File: src/rtl/note_sequencer.sv
// Walks a song's note table in an external synchronous ROM and plays one note at a time.
// Define NOTE_SEQUENCER_LOOP_EN to make songs repeat instead of stopping at their end.
module note_sequencer #(
    parameter int STEP_W         = 5,
    parameter int NOTE_W         = 6,
    parameter int DUR_W          = 4,
    parameter int TICKS_PER_UNIT = 1000
) (
    input  logic                    clk,
    input  logic                    reset,
    input  logic                    start,
    input  logic [1:0]              select,
    output logic [STEP_W+1:0]       rom_addr,
    input  logic [NOTE_W+DUR_W-1:0] rom_data,
    output logic [NOTE_W-1:0]       note,
    output logic                    busy,
    output logic                    done
);

    localparam int TICK_W = (TICKS_PER_UNIT > 1) ? $clog2(TICKS_PER_UNIT) : 1;
    localparam logic [TICK_W-1:0] TICK_LAST = TICK_W'(TICKS_PER_UNIT - 1);

    typedef enum logic [2:0] {
        IDLE,
        FETCH,
        LOAD,
        PLAY,
        FINISH
    } state_t;

    state_t              r_state;
    logic [1:0]          r_song;
    logic [STEP_W-1:0]   r_step;
    logic [DUR_W-1:0]    r_units;
    logic [TICK_W-1:0]   r_tick;
    logic [NOTE_W-1:0]   r_note;
    logic                r_busy;
    logic                r_done;

    logic [DUR_W-1:0]    w_romDur;
    logic [NOTE_W-1:0]   w_romNote;

    assign w_romDur  = rom_data[NOTE_W+DUR_W-1:NOTE_W];
    assign w_romNote = rom_data[NOTE_W-1:0];

    assign rom_addr = {r_song, r_step};
    assign note     = r_note;
    assign busy     = r_busy;
    assign done     = r_done;

    // A start pulse overrides whatever is playing; the held note bridges the refetch.
    always_ff @(posedge clk) begin
        if (reset) begin
            r_state <= IDLE;
            r_song  <= '0;
            r_step  <= '0;
            r_units <= '0;
            r_tick  <= '0;
            r_note  <= '0;
            r_busy  <= 1'b0;
            r_done  <= 1'b0;
        end else begin
            r_done <= 1'b0;
            if (start) begin
                r_song  <= select;
                r_step  <= '0;
                r_busy  <= 1'b1;
                r_state <= FETCH;
            end else begin
                case (r_state)
                    IDLE: begin
                        r_note <= '0;
                        r_busy <= 1'b0;
                    end
                    FETCH: begin
                        r_state <= LOAD;
                    end
                    LOAD: begin
                        if (w_romDur == '0) begin
`ifdef NOTE_SEQUENCER_LOOP_EN
                            // An empty song must stop, otherwise it would loop silently forever.
                            if (r_step != '0) begin
                                r_step  <= '0;
                                r_done  <= 1'b1;
                                r_state <= FETCH;
                            end else begin
                                r_note  <= '0;
                                r_busy  <= 1'b0;
                                r_done  <= 1'b1;
                                r_state <= FINISH;
                            end
`else
                            r_note  <= '0;
                            r_busy  <= 1'b0;
                            r_done  <= 1'b1;
                            r_state <= FINISH;
`endif
                        end else begin
                            r_note  <= w_romNote;
                            r_units <= w_romDur;
                            r_tick  <= '0;
                            r_state <= PLAY;
                        end
                    end
                    PLAY: begin
                        if (r_tick != TICK_LAST) begin
                            r_tick <= r_tick + TICK_W'(1);
                        end else if (r_units != DUR_W'(1)) begin
                            r_units <= r_units - DUR_W'(1);
                            r_tick  <= '0;
                        end else if (r_step == '1) begin
`ifdef NOTE_SEQUENCER_LOOP_EN
                            r_step  <= '0;
                            r_done  <= 1'b1;
                            r_state <= FETCH;
`else
                            r_note  <= '0;
                            r_busy  <= 1'b0;
                            r_done  <= 1'b1;
                            r_state <= FINISH;
`endif
                        end else begin
                            r_step  <= r_step + STEP_W'(1);
                            r_state <= FETCH;
                        end
                    end
                    FINISH: begin
                        r_state <= IDLE;
                    end
                    default: begin
                        r_state <= IDLE;
                    end
                endcase
            end
        end
    end

endmodule

File: config.mk
export PLATFORM = ihp-sg13g2
export DESIGN_NAME = note_sequencer
export DESIGN_NICKNAME = d
export VERILOG_FILES = /design/src/rtl/note_sequencer.sv
export SDC_FILE = /design/constraint.sdc
export NUM_CORES = 1
export LEC_CHECK = 0
export BUFFER_PORTS_ARGS = -buffer_cell sg13g2_buf_4
export CAP_MARGIN = 40
export CORE_ASPECT_RATIO = 2
export CORE_UTILIZATION = 40
export DETAILED_ROUTE_END_ITERATION = 10
export GPL_TIMING_DRIVEN = 1
export PLACE_DENSITY_LB_ADDON = 0.05
export SLEW_MARGIN = 20
export SYNTH_ARGS = -nofsm -noshare
export SYNTH_HDL_FRONTEND = slang
export SYNTH_SLANG_ARGS = --single-unit
File: constraint.sdc
create_clock -name clk -period 1.75 [get_ports clk]
set_clock_uncertainty 0.05 [all_clocks]
set_input_delay 0.2625 -clock clk [delete_from_list [all_inputs] [get_ports clk]]
set_output_delay 0.2625 -clock clk [all_outputs]
set_load 0.02 [all_outputs]
* After elaboration in Yosys (flattened, before gate mapping)
Cells that the tools add are included.
** Word-level totals
- Register bits after elaboration :: 32
- Output and inout port bits :: 15
- Word-level logic and storage cells :: 77
** Operators by class
- $add $sub $neg :: 3
- Eq/ne operators :: 17
- Multiplexer cells :: 30
- Bitwise operators :: 5
- Reduce and logical (&&, ||, !) cells :: 13
** Operators with widths (number)
- 2-to-1 mux 10 bit :: 3
- 2-to-1 mux 6 bit :: 4
- one-hot mux 10 bit (2 select lines) :: 1
- one-hot mux 6 bit (3 select lines) :: 1
- != test 3 bit, second input constant :: 5
- AND reduction 5 bit :: 3
- 2-to-1 mux 3 bit :: 4
- 2-to-1 mux 4 bit :: 3
- != test 2 bit, second input constant :: 6
- one-hot mux 3 bit (4 select lines) :: 1
- adder 10 x 1 -> 10 bit, second input constant :: 1
- 2-to-1 mux 1 bit :: 10
- != test 10 bit, second input constant :: 1
- one-hot mux 4 bit (2 select lines) :: 1
- AND reduction 4 bit :: 2
- equality test 3 x 2 -> 1 bit, second input constant :: 2
- AND reduction 3 bit :: 2
- adder 5 x 1 -> 5 bit, second input constant :: 1
- equality test 5 bit, second input constant :: 1
- inverter 1 bit :: 5
- logical NOT 4 bit :: 1
- != test 4 x 1 -> 1 bit, second input constant :: 1
- nonzero test 4 bit :: 1
- subtractor 4 x 1 -> 4 bit, second input constant :: 1
- 7 further kinds :: 7

* Logic depth before layout (Yosys ltp)
Gate-level depths: netlist (run 1).
- Depth in word-level cells :: 6
- Depth in mapped cells :: 8

* Worst setup path before layout (run 1)
No wires, ideal clock.
- Kind :: register to register
- Start point :: register r_tick[6]
- End point :: register r_note[0], in the netlist note[0]
- Library setup time :: 0.118 ns
- Data arrival time :: 1.063 ns
- Required time :: 1.582 ns
- Slack :: 0.519 ns
- Cell stages (with the launch flop) :: 7
- Path buffers :: 1
- Period minus slack after synthesis :: 1.231 ns
- Path through :: dfrbpq_1 > nand4_1 > or4_1 > or3_1 > a21o_1 > buf_4 > mux2_1
** On the way
- Word-level cells in the longest chain between the ends :: 3
** RTL lines
- start: declaration :: RTL line 35 : logic [TICK_W-1:0] r_tick;
- start signal: assignment :: RTL line 107 : r_tick <= r_tick + TICK_W'(1);
- != test 10 bit :: RTL line 106 : if (r_tick != TICK_LAST) begin
- != test 2 bit (no line)
- AND reduction 5 bit (no line)
- end signal: assignment :: RTL line 99 : r_note <= w_romNote;
- end: declaration :: RTL line 36 : logic [NOTE_W-1:0] r_note;
No other way between the ends.
A chain may end at the register's enable or synchronous reset.

* Worst setup path after layout (run 1)
- Start point :: register r_tick[6]
- End point :: register r_step[3]
** On the way
- Word-level cells in the longest chain between the ends :: 3
** RTL lines
- != test 10 bit :: RTL line 106
- inverter 1 bit (no line)
- AND reduction 4 bit (no line)
- end signal: assignment :: RTL line 123 : r_step <= r_step + STEP_W'(1);
- end: declaration :: RTL line 33 : logic [STEP_W-1:0] r_step;
No other way between the ends.

==> impl_metrics.yaml, run 1 <==
status:
  outcome: "completed"
detailed_routing:
  wire_per_inst_um: 22.2
  drc: 0
  firstDrtPassIters: 4
  viasPerCell: 5.73
  wl_um: 6860
  drt_iter0_drc: 134
  vias: 1770
  ant_nets: 0
clock_network:
  cts_resized: 0
  clkLatencyLatePin_ns: 0.22
  cts_buffers: 9
  cts_tree: "built"
  clock_path_buffers: 2
  cts.root.buffer_cell: "buf_4"
  cts.sinks: 32
  ctsHoldBuffers: 0
  clk_pin_slew_worst_paths_ns: 0.04
  htreeDepth: 3
  cts_setup_buffers: 0
timing:
  whs_ns: 0.138
  slew_headroom_pct: 77.6
  fin_crit_ns: 1.45
  hold_violations: 0
  fmax_mhz: 691
  drv_slew: 0
  worst_pin_slew_ns: 0.562
  rsz0062_at_grt: "false"
  fanout_violations: 0
  min_period_over_period_pct: 82.7
  tns_ns: 0
  setup_slack_ns: 0.302
  setup_viol: 0
floorplanning:
  die_width_um: 101
  taps: 0
  dieArea_sq_um: 17000
  initial_core_util_pct: 41.5
  fp.dieH_um: 167
  core_region_area_sq_um: 8450
  io_pins: 30
  std_cell_rows: 34
final_layout:
  antenna_cells: 0
  stdcell_count: 309
  fin_util_pct: 50.6
  drive_gt1_share_pct: 13.6
  nets: 326
  area.growth.synth_to_final_pct: 21.8
global_route:
  grt_pass1_wl_um: 11100
  overflow: 0
  grt_antenna_before_repair: 0
  first_global_vias: 1783
  grt_max_degree: 9
  grt_usage_pct: 6.15
synthesis:
  synthTopCellsByArea: "dfrbpq_1, o21ai_1, a21oi_1, nand2_1, and2_1"
  synth_top_cell_by_area: "dfrbpq_1"
  synthTopCellsByCount: "dfrbpq_1, nand2_1, o21ai_1"
  seq_area_frac_synth_pct: 44.7
  ys_types: 33
  yosysMostFrequentCell: "dfrbpq_1"
  yosysWarnings: 1
  synth_ff_type: "dfrbpq_1"
  syn_area_sq_um: 3510
  ys_ff_latch: 32
  synth.avg_cell_area_sq_um: 14.9
  synthCells: 235
  netlist.area_leader.share_pct: 44.7
placed_design:
  io_buffer_count: 29
  place_ws_ns: 0.207
  place_inst: 300
  dp_hpwl_um: 5490
  routabilityCongestion: 0.478
flow_run:
  drv_cap: 0
setup_path:
  cp_data_arrival_time_ns: 1.48
  start_kind: "register"
  critPathMaxFanout: 6
  worst-endpoint-required_ns: 1.78
  worstSetupEndpointType: "register"
  path_class: "register to register"
power:
  swShare_pct: 15.4
  seq_power_share_pct: 69.3
  p_int_uw: 1220
  vdd_drop_max_uv: 5180
  p_switching_uw: 222
  p_clk_share_pct: 24.7
  power_frac_comb_pct: 6.0
  p_leak_uw: 0.271
  power.density_nw_per_um2: 338
worst_hold_path:
  hold_path.class: "primary input to register"
[registers in the layout (all words and copies together), names as in the netlist]
signal and cells:
r_tick 10, note 6, r_step 5, r_units 4
r_state 3, r_song 2, busy 1, done 1
[area by class of cell]
type | count | area (sq um)
Sequential cell | 32 | 1570
Inverter | 16 | 87.1
Timing Repair Buffer | 44 | 530
Tie cell | 32 | 232
Multi-Input combinational cell | 176 | 1730
Clock buffer | 9 | 131
Fill cell | 536 | 4180
[placed cells by master, fill, tap and decap left out, types with 5 or more instances in the layout]
cell      Yosys  layout
and2_1       15      15
nor2_1       16      16
nand4_1      10      10
o21ai_1      21      21
buf_1         4      15
a21oi_1      19      19
nand2_1      21      21
mux2_1        7       7
tiehi         1      32
nor4_1        6       6
nand3_1       8       8
or2_1         5       5
inv_1        16      16
buf_4         4      38
nor2b_1       9       9
nand2b_1      5       5
a22oi_1       6       6
nor3_1        8       8
dfrbpq_1     32      32
[per-stage QoR]
stage / total power [uW] / cell area [sq um]
2_1_floorplan: 1070 / 3730
3_3_place_gp: 1100 / 4140
3_5_place_dp: 1100 / 4140
4_1_cts: 1460 / 4270
5_1_grt: 1500 / 4270
6_report: 1450 / 4270
[layer usage]
metal   GRT usage [%]  wire [um]  vias up  share of wire, %
Metal1              -          -      968                 -
Metal2           17.8       4030      759                59
Metal3           7.81       2580       43                38
Metal4          0.490        251        0               3.7
Metal5              0          0        -                 0
[path summary, 6_finish.rpt]
kind                            slack, ns       from  depth (start not counted)        end
worst max-delay path                 0.30  r_tick[6]                          6  r_step[3]
worst min-delay path                 0.14      reset                          2  r_tick[1]
worst max register to register       0.30  r_tick[6]                          6  r_step[3]
worst min register to register       0.26  r_song[1]                          2  r_song[1]
[logic make-up after synthesis]
| kind of cell | count (synthesis) | share of synthesized area (%) |
|---|---|---|
| simple gates | 118 | 31.4 |
| other cells | 1 | 0.207 |
| flops | 32 | 44.7 |
| buf+inv | 26 | 5.89 |
| xor+xnor | 1 | 0.414 |
| compound gates | 50 | 13.7 |
| mux | 7 | 3.62 |
[power by group through the flow]
stage	registers (uW)	clock network, uW	logic [uW]
2_1_floorplan	1020	0	51.0
3_3_place_gp	1010	0	86.5
3_5_place_dp	1010	0	86.1
4_1_cts	1000	375	86.5
5_1_grt	1000	399	96.3
6_report	1000	358	86.4
[worst max-delay path, stage by stage (launching register included)]
cell and delay, ns:
dfrbpq_1 0.23, and4_1 0.21, and3_1 0.19, and4_1 0.27, buf_1 0.16, nand2b_1 0.07
a221oi_1 0.14
(Power assumes the default switching activity.)
==> inputs of run 2 (changes only) <==
Clock period 1.75 ns to 1.2 ns, I/O delays scaled along.
==> impl_metrics.yaml, run 2 (same netlist as run 1, synthesis figures left out) <==
worst_hold_path:
  hold_path.class: "primary input to register"
setup_path:
  critPathMaxFanout: 4
  start_kind: "register"
  cp_data_arrival_time_ns: 1.26
  worstSetupEndpointType: "register"
  regToRegSetupSlack_ns: -0.008
  path_class: "register to register"
  worst-endpoint-required_ns: 1.25
final_layout:
  nets: 382
  drive_gt1_share_pct: 20.5
  mostFrequentLayoutCells: "buf_1, buf_4, tiehi, dfrbpq_1, o21ai_1"
  area.growth.synth_to_final_pct: 38.4
  top_register: "r_tick"
  largest_register_ffs: 10
  design_area_sq_um: 4860
  final_common_cell: "buf_1"
  antenna_cells: 0
detailed_routing:
  drt_iter0_drc: 113
  drc: 0
  viasPerCell: 5.41
  wl_metal4_um: 236
  firstDrtPassIters: 4
  dr_wl_metal3_um: 2560
  wire_per_inst_um: 20.0
  vias: 1973
  ant_nets: 0
  wl_metal2_um: 4490
  wl_um: 7290
floorplanning:
  io_pins: 30
  fp.dieH_um: 167
  taps: 0
  std_cell_rows: 34
  dieArea_sq_um: 17000
  initial_core_util_pct: 41.5
  die_width_um: 101
  core_region_area_sq_um: 8450
timing:
  tns_ns: -0.00803
  setup_viol: 1
  drv_slew: 0
  worst_pin_slew_ns: 0.277
  setup_slack_ns: -0.00803
  min_period_over_period_pct: 101
  rsz0062_at_grt: "true"
  fin_crit_ns: 1.21
  hold_violations: 0
  fmax_mhz: 828
  slew_headroom_pct: 89.0
  fanout_violations: 0
placed_design:
  placed_cell_area_sq_um: 4510
  dp_hpwl_um: 5850
  io_buffer_count: 29
  routabilityCongestion: 0.492
clock_network:
  htreeDepth: 3
  clk_pin_slew_worst_paths_ns: 0.04
  cts_buffers: 9
  cts_tree: "built"
  clock_path_buffers: 2
  clkLatencyLatePin_ns: 0.23
  cts.root.buffer_cell: "buf_4"
  cts.sinks: 32
  ctsHoldBuffers: 0
global_route:
  grt_max_degree: 9
  grt_pass1_wl_um: 11700
  grt_usage_pct: 6.34
  grt_antenna_before_repair: 0
  first_global_vias: 1881
  overflow: 0
status:
  violations: "setup timing"
  outcome: "complete, but fails checks"
power:
  power.density_nw_per_um2: 439
  p_leak_uw: 0.241
  vdd_drop_max_uv: 7830
flow_run:
  drv_cap: 0
[run 2: final timing paths]
kind / start / endpoint / cells after the start
worst max-delay path: r_tick[5] / r_step[2] / 7
worst min-delay path: select[1] / r_song[1] / 3
worst max register to register: r_tick[5] / r_step[2] / 7
worst min register to register: r_song[1] / r_song[1] / 2
[run 2: layer usage]
metal / up-vias / part of all wire [%] / track usage, %
Metal5: - / 0 / 0
Metal1: 1075 / - / -
Metal3: 53 / 35 / 7.69
Metal2: 845 / 62 / 19.3
Metal4: 0 / 3.2 / 0.0864
[run 2: per-stage QoR]
stage | worst slack (ns) | total power (uW) | cells | util (%) | hold WS, ns
floorplan | 0.00331 | 1560 | 266 | - | 0.240
global placement | -0.0451 | 1620 | 343 | 53.4 | 0.248
detailed placement | -0.0619 | 1620 | 343 | 53.4 | 0.257
CTS | -0.0225 | 2140 | 355 | 55.4 | 0.0789
global route | -0.0700 | 2210 | 365 | 57.4 | 0.0635
finish | -0.00803 | 2130 | 365 | 57.4 | 0.0827
[run 2: timing repair]
action / CTS / global route
gates resized for setup: 6 / 21
setup buffers: 3 / 10
pin swaps: 8 / 12
setup endpoints to repair: 16 / 25
hold endpoints to repair: 0 / 0
[run 2: cell type report]
cell class / instances / area (sq um)
fillers: 517 / 3600
clock buffers: 9 / 131
flip-flops and latches: 32 / 1580
tie cells: 32 / 232
inverters: 16 / 87.1
multi-input cells: 176 / 1780
repair buffers: 100 / 1050
[run 2: critical path, stage by stage (launching register included)]
cell and delay (ns):
dfrbpq_2 0.20, and4_1 0.17, and3_1 0.15, buf_2 0.10, nand4_1 0.13, buf_1 0.12
o21ai_1 0.09, a21oi_1 0.07
[run 2: report_power, final]
group / switching [uW] / total, uW / internal [uW]
clock: 246 / 520 / 273
sequential: 5.42 / 1460 / 1460
combinational: 77.9 / 149 / 71.0
total: 330 / 2130 / 1800
==> inputs of run 3 (changes only) <==
Settings changed: CELL_PAD_IN_SITES_DETAIL_PLACEMENT set to 1, CELL_PAD_IN_SITES_GLOBAL_PLACEMENT set to 1, MAX_ROUTING_LAYER set to Metal4.
==> impl_metrics.yaml, run 3 (same netlist as run 1, synthesis figures left out) <==
setup_path:
  critPathMaxFanout: 5
  worstSetupEndpointType: "register"
  worst-endpoint-required_ns: 1.24
  path_class: "register to register"
  start_kind: "register"
  worst_r2r_path_depth: 6
  cp_data_arrival_time_ns: 1.31
timing:
  hold_violations: 0
  fanout_violations: 0
  drv_slew: 0
  fin_crit_ns: 1.26
  slew_headroom_pct: 88.5
  tns_ns: -0.713
  whs_ns: 0.0889
  min_period_over_period_pct: 105
  worst_pin_slew_ns: 0.288
  setup_viol: 17
  setup_slack_ns: -0.0632
  fmax_mhz: 792
  rsz0062_at_grt: "true"
final_layout:
  antenna_cells: 0
  area.growth.synth_to_final_pct: 36.1
  mostFrequentLayoutCells: "buf_1, buf_4, tiehi, dfrbpq_1, o21ai_1"
  drive_gt1_share_pct: 19.6
  nets: 375
  top_register: "r_tick"
  multiInputGateArea_sq_um: 1780
  num-fill-cells: 642
  seq_area_sq_um: 1570
  final_common_cell: "buf_1"
  largest_register_ffs: 10
global_route:
  grt_antenna_before_repair: 0
  grt_usage_pct: 10.2
  grt_pass1_wl_um: 13100
  overflow: 0
  grt_max_degree: 9
  first_global_vias: 1968
detailed_routing:
  viasPerCell: 5.37
  drc: 0
  ant_nets: 0
  vias: 1923
  wl_metal2_um: 5150
  dr_wl_metal3_um: 2580
  wl_metal4_um: 286
  firstDrtPassIters: 5
  drt_iter0_drc: 137
  wire_per_inst_um: 22.4
  wl_um: 8010
floorplanning:
  fp.dieH_um: 167
  dieArea_sq_um: 17000
  initial_core_util_pct: 41.5
  io_pins: 30
  std_cell_rows: 34
  core_region_area_sq_um: 8450
  die_width_um: 101
  taps: 0
status:
  violations: "setup timing"
  outcome: "complete, but fails checks"
placed_design:
  place_ws_ns: -0.0911
  dp_hpwl_um: 6630
  routabilityCongestion: 0.603
  io_buffer_count: 29
clock_network:
  cts_buffers: 9
  clkLatencyLatePin_ns: 0.23
  ctsHoldBuffers: 0
  htreeDepth: 3
  cts.root.buffer_cell: "buf_4"
  clk_pin_slew_worst_paths_ns: 0.04
  cts_tree: "built"
  clock_path_buffers: 2
  cts.sinks: 32
flow_run:
  drv_cap: 0
power:
  p_leak_uw: 0.211
  vdd_drop_max_uv: 4980
  power.density_nw_per_um2: 447
  p_total_uw: 2130
worst_hold_path:
  hold_depth: 3
  hold_path.class: "primary input to register"
-- run 3: cell types whose count changed in the layout (fill, tap and decap cells not counted), moves of 2 or more --
cell / change
dfrbpq_2: -3
buf_2: -2
buf_1: -4
dfrbpq_1: +3
-- run 3: area by class of cell --
| cell class | instances | share of cell area, % |
|---|---|---|
| Clock buffer | 9 | 2.73 |
| Inverter | 16 | 1.82 |
| Multi-Input combinational cell | 176 | 37.2 |
| Sequential cell | 32 | 33.0 |
| Tie cell | 32 | 4.86 |
| Timing Repair Buffer | 93 | 20.4 |
-- run 3: path summary, 6_finish.rpt --
path	startpoint	endpoint	slack, ns
hold / removal	select[1]	r_song[1]	0.09
setup / recovery	r_tick[5]	r_tick[9]	-0.06
setup reg to reg	r_tick[5]	r_tick[9]	-0.06
hold reg to reg	r_song[1]	r_song[1]	0.26
-- run 3: what timing repair did --
item / 4_1_cts / 5_1_grt
pin swaps: 9 / 9
gates resized for setup: 12 / 10
setup buffers: 3 / 3
setup endpoints to repair: 21 / 30
-- run 3: critical path, stage by stage, from the launching register on --
cell and delay (ns):
dfrbpq_2 0.20, and4_1 0.20, and3_1 0.16, and4_2 0.25
o21ai_1 0.09, buf_4 0.10, o21ai_1 0.08
-- run 3: routing by layer --
layer,global-route usage (%),share of wire (%)
Metal4,0.144,3.6
Metal5,-,0
Metal2,23.4,64
Metal3,8.04,32
-- run 3: metrics by stage --
stage                     util (%)  instance area [sq um]  cells
final                         56.5                   4780    358
after floorplan                  -                   3740    266
after global routing          56.5                   4780    358
after detailed placement      53.5                   4520    345
after global placement        53.5                   4520    345
after CTS                     56.0                   4730    357
-- run 3: report_power, final --
group	switching, uW	internal (uW)
clock network	253	274
registers	5.10	1460
logic	78.6	66.7
total	336	1800
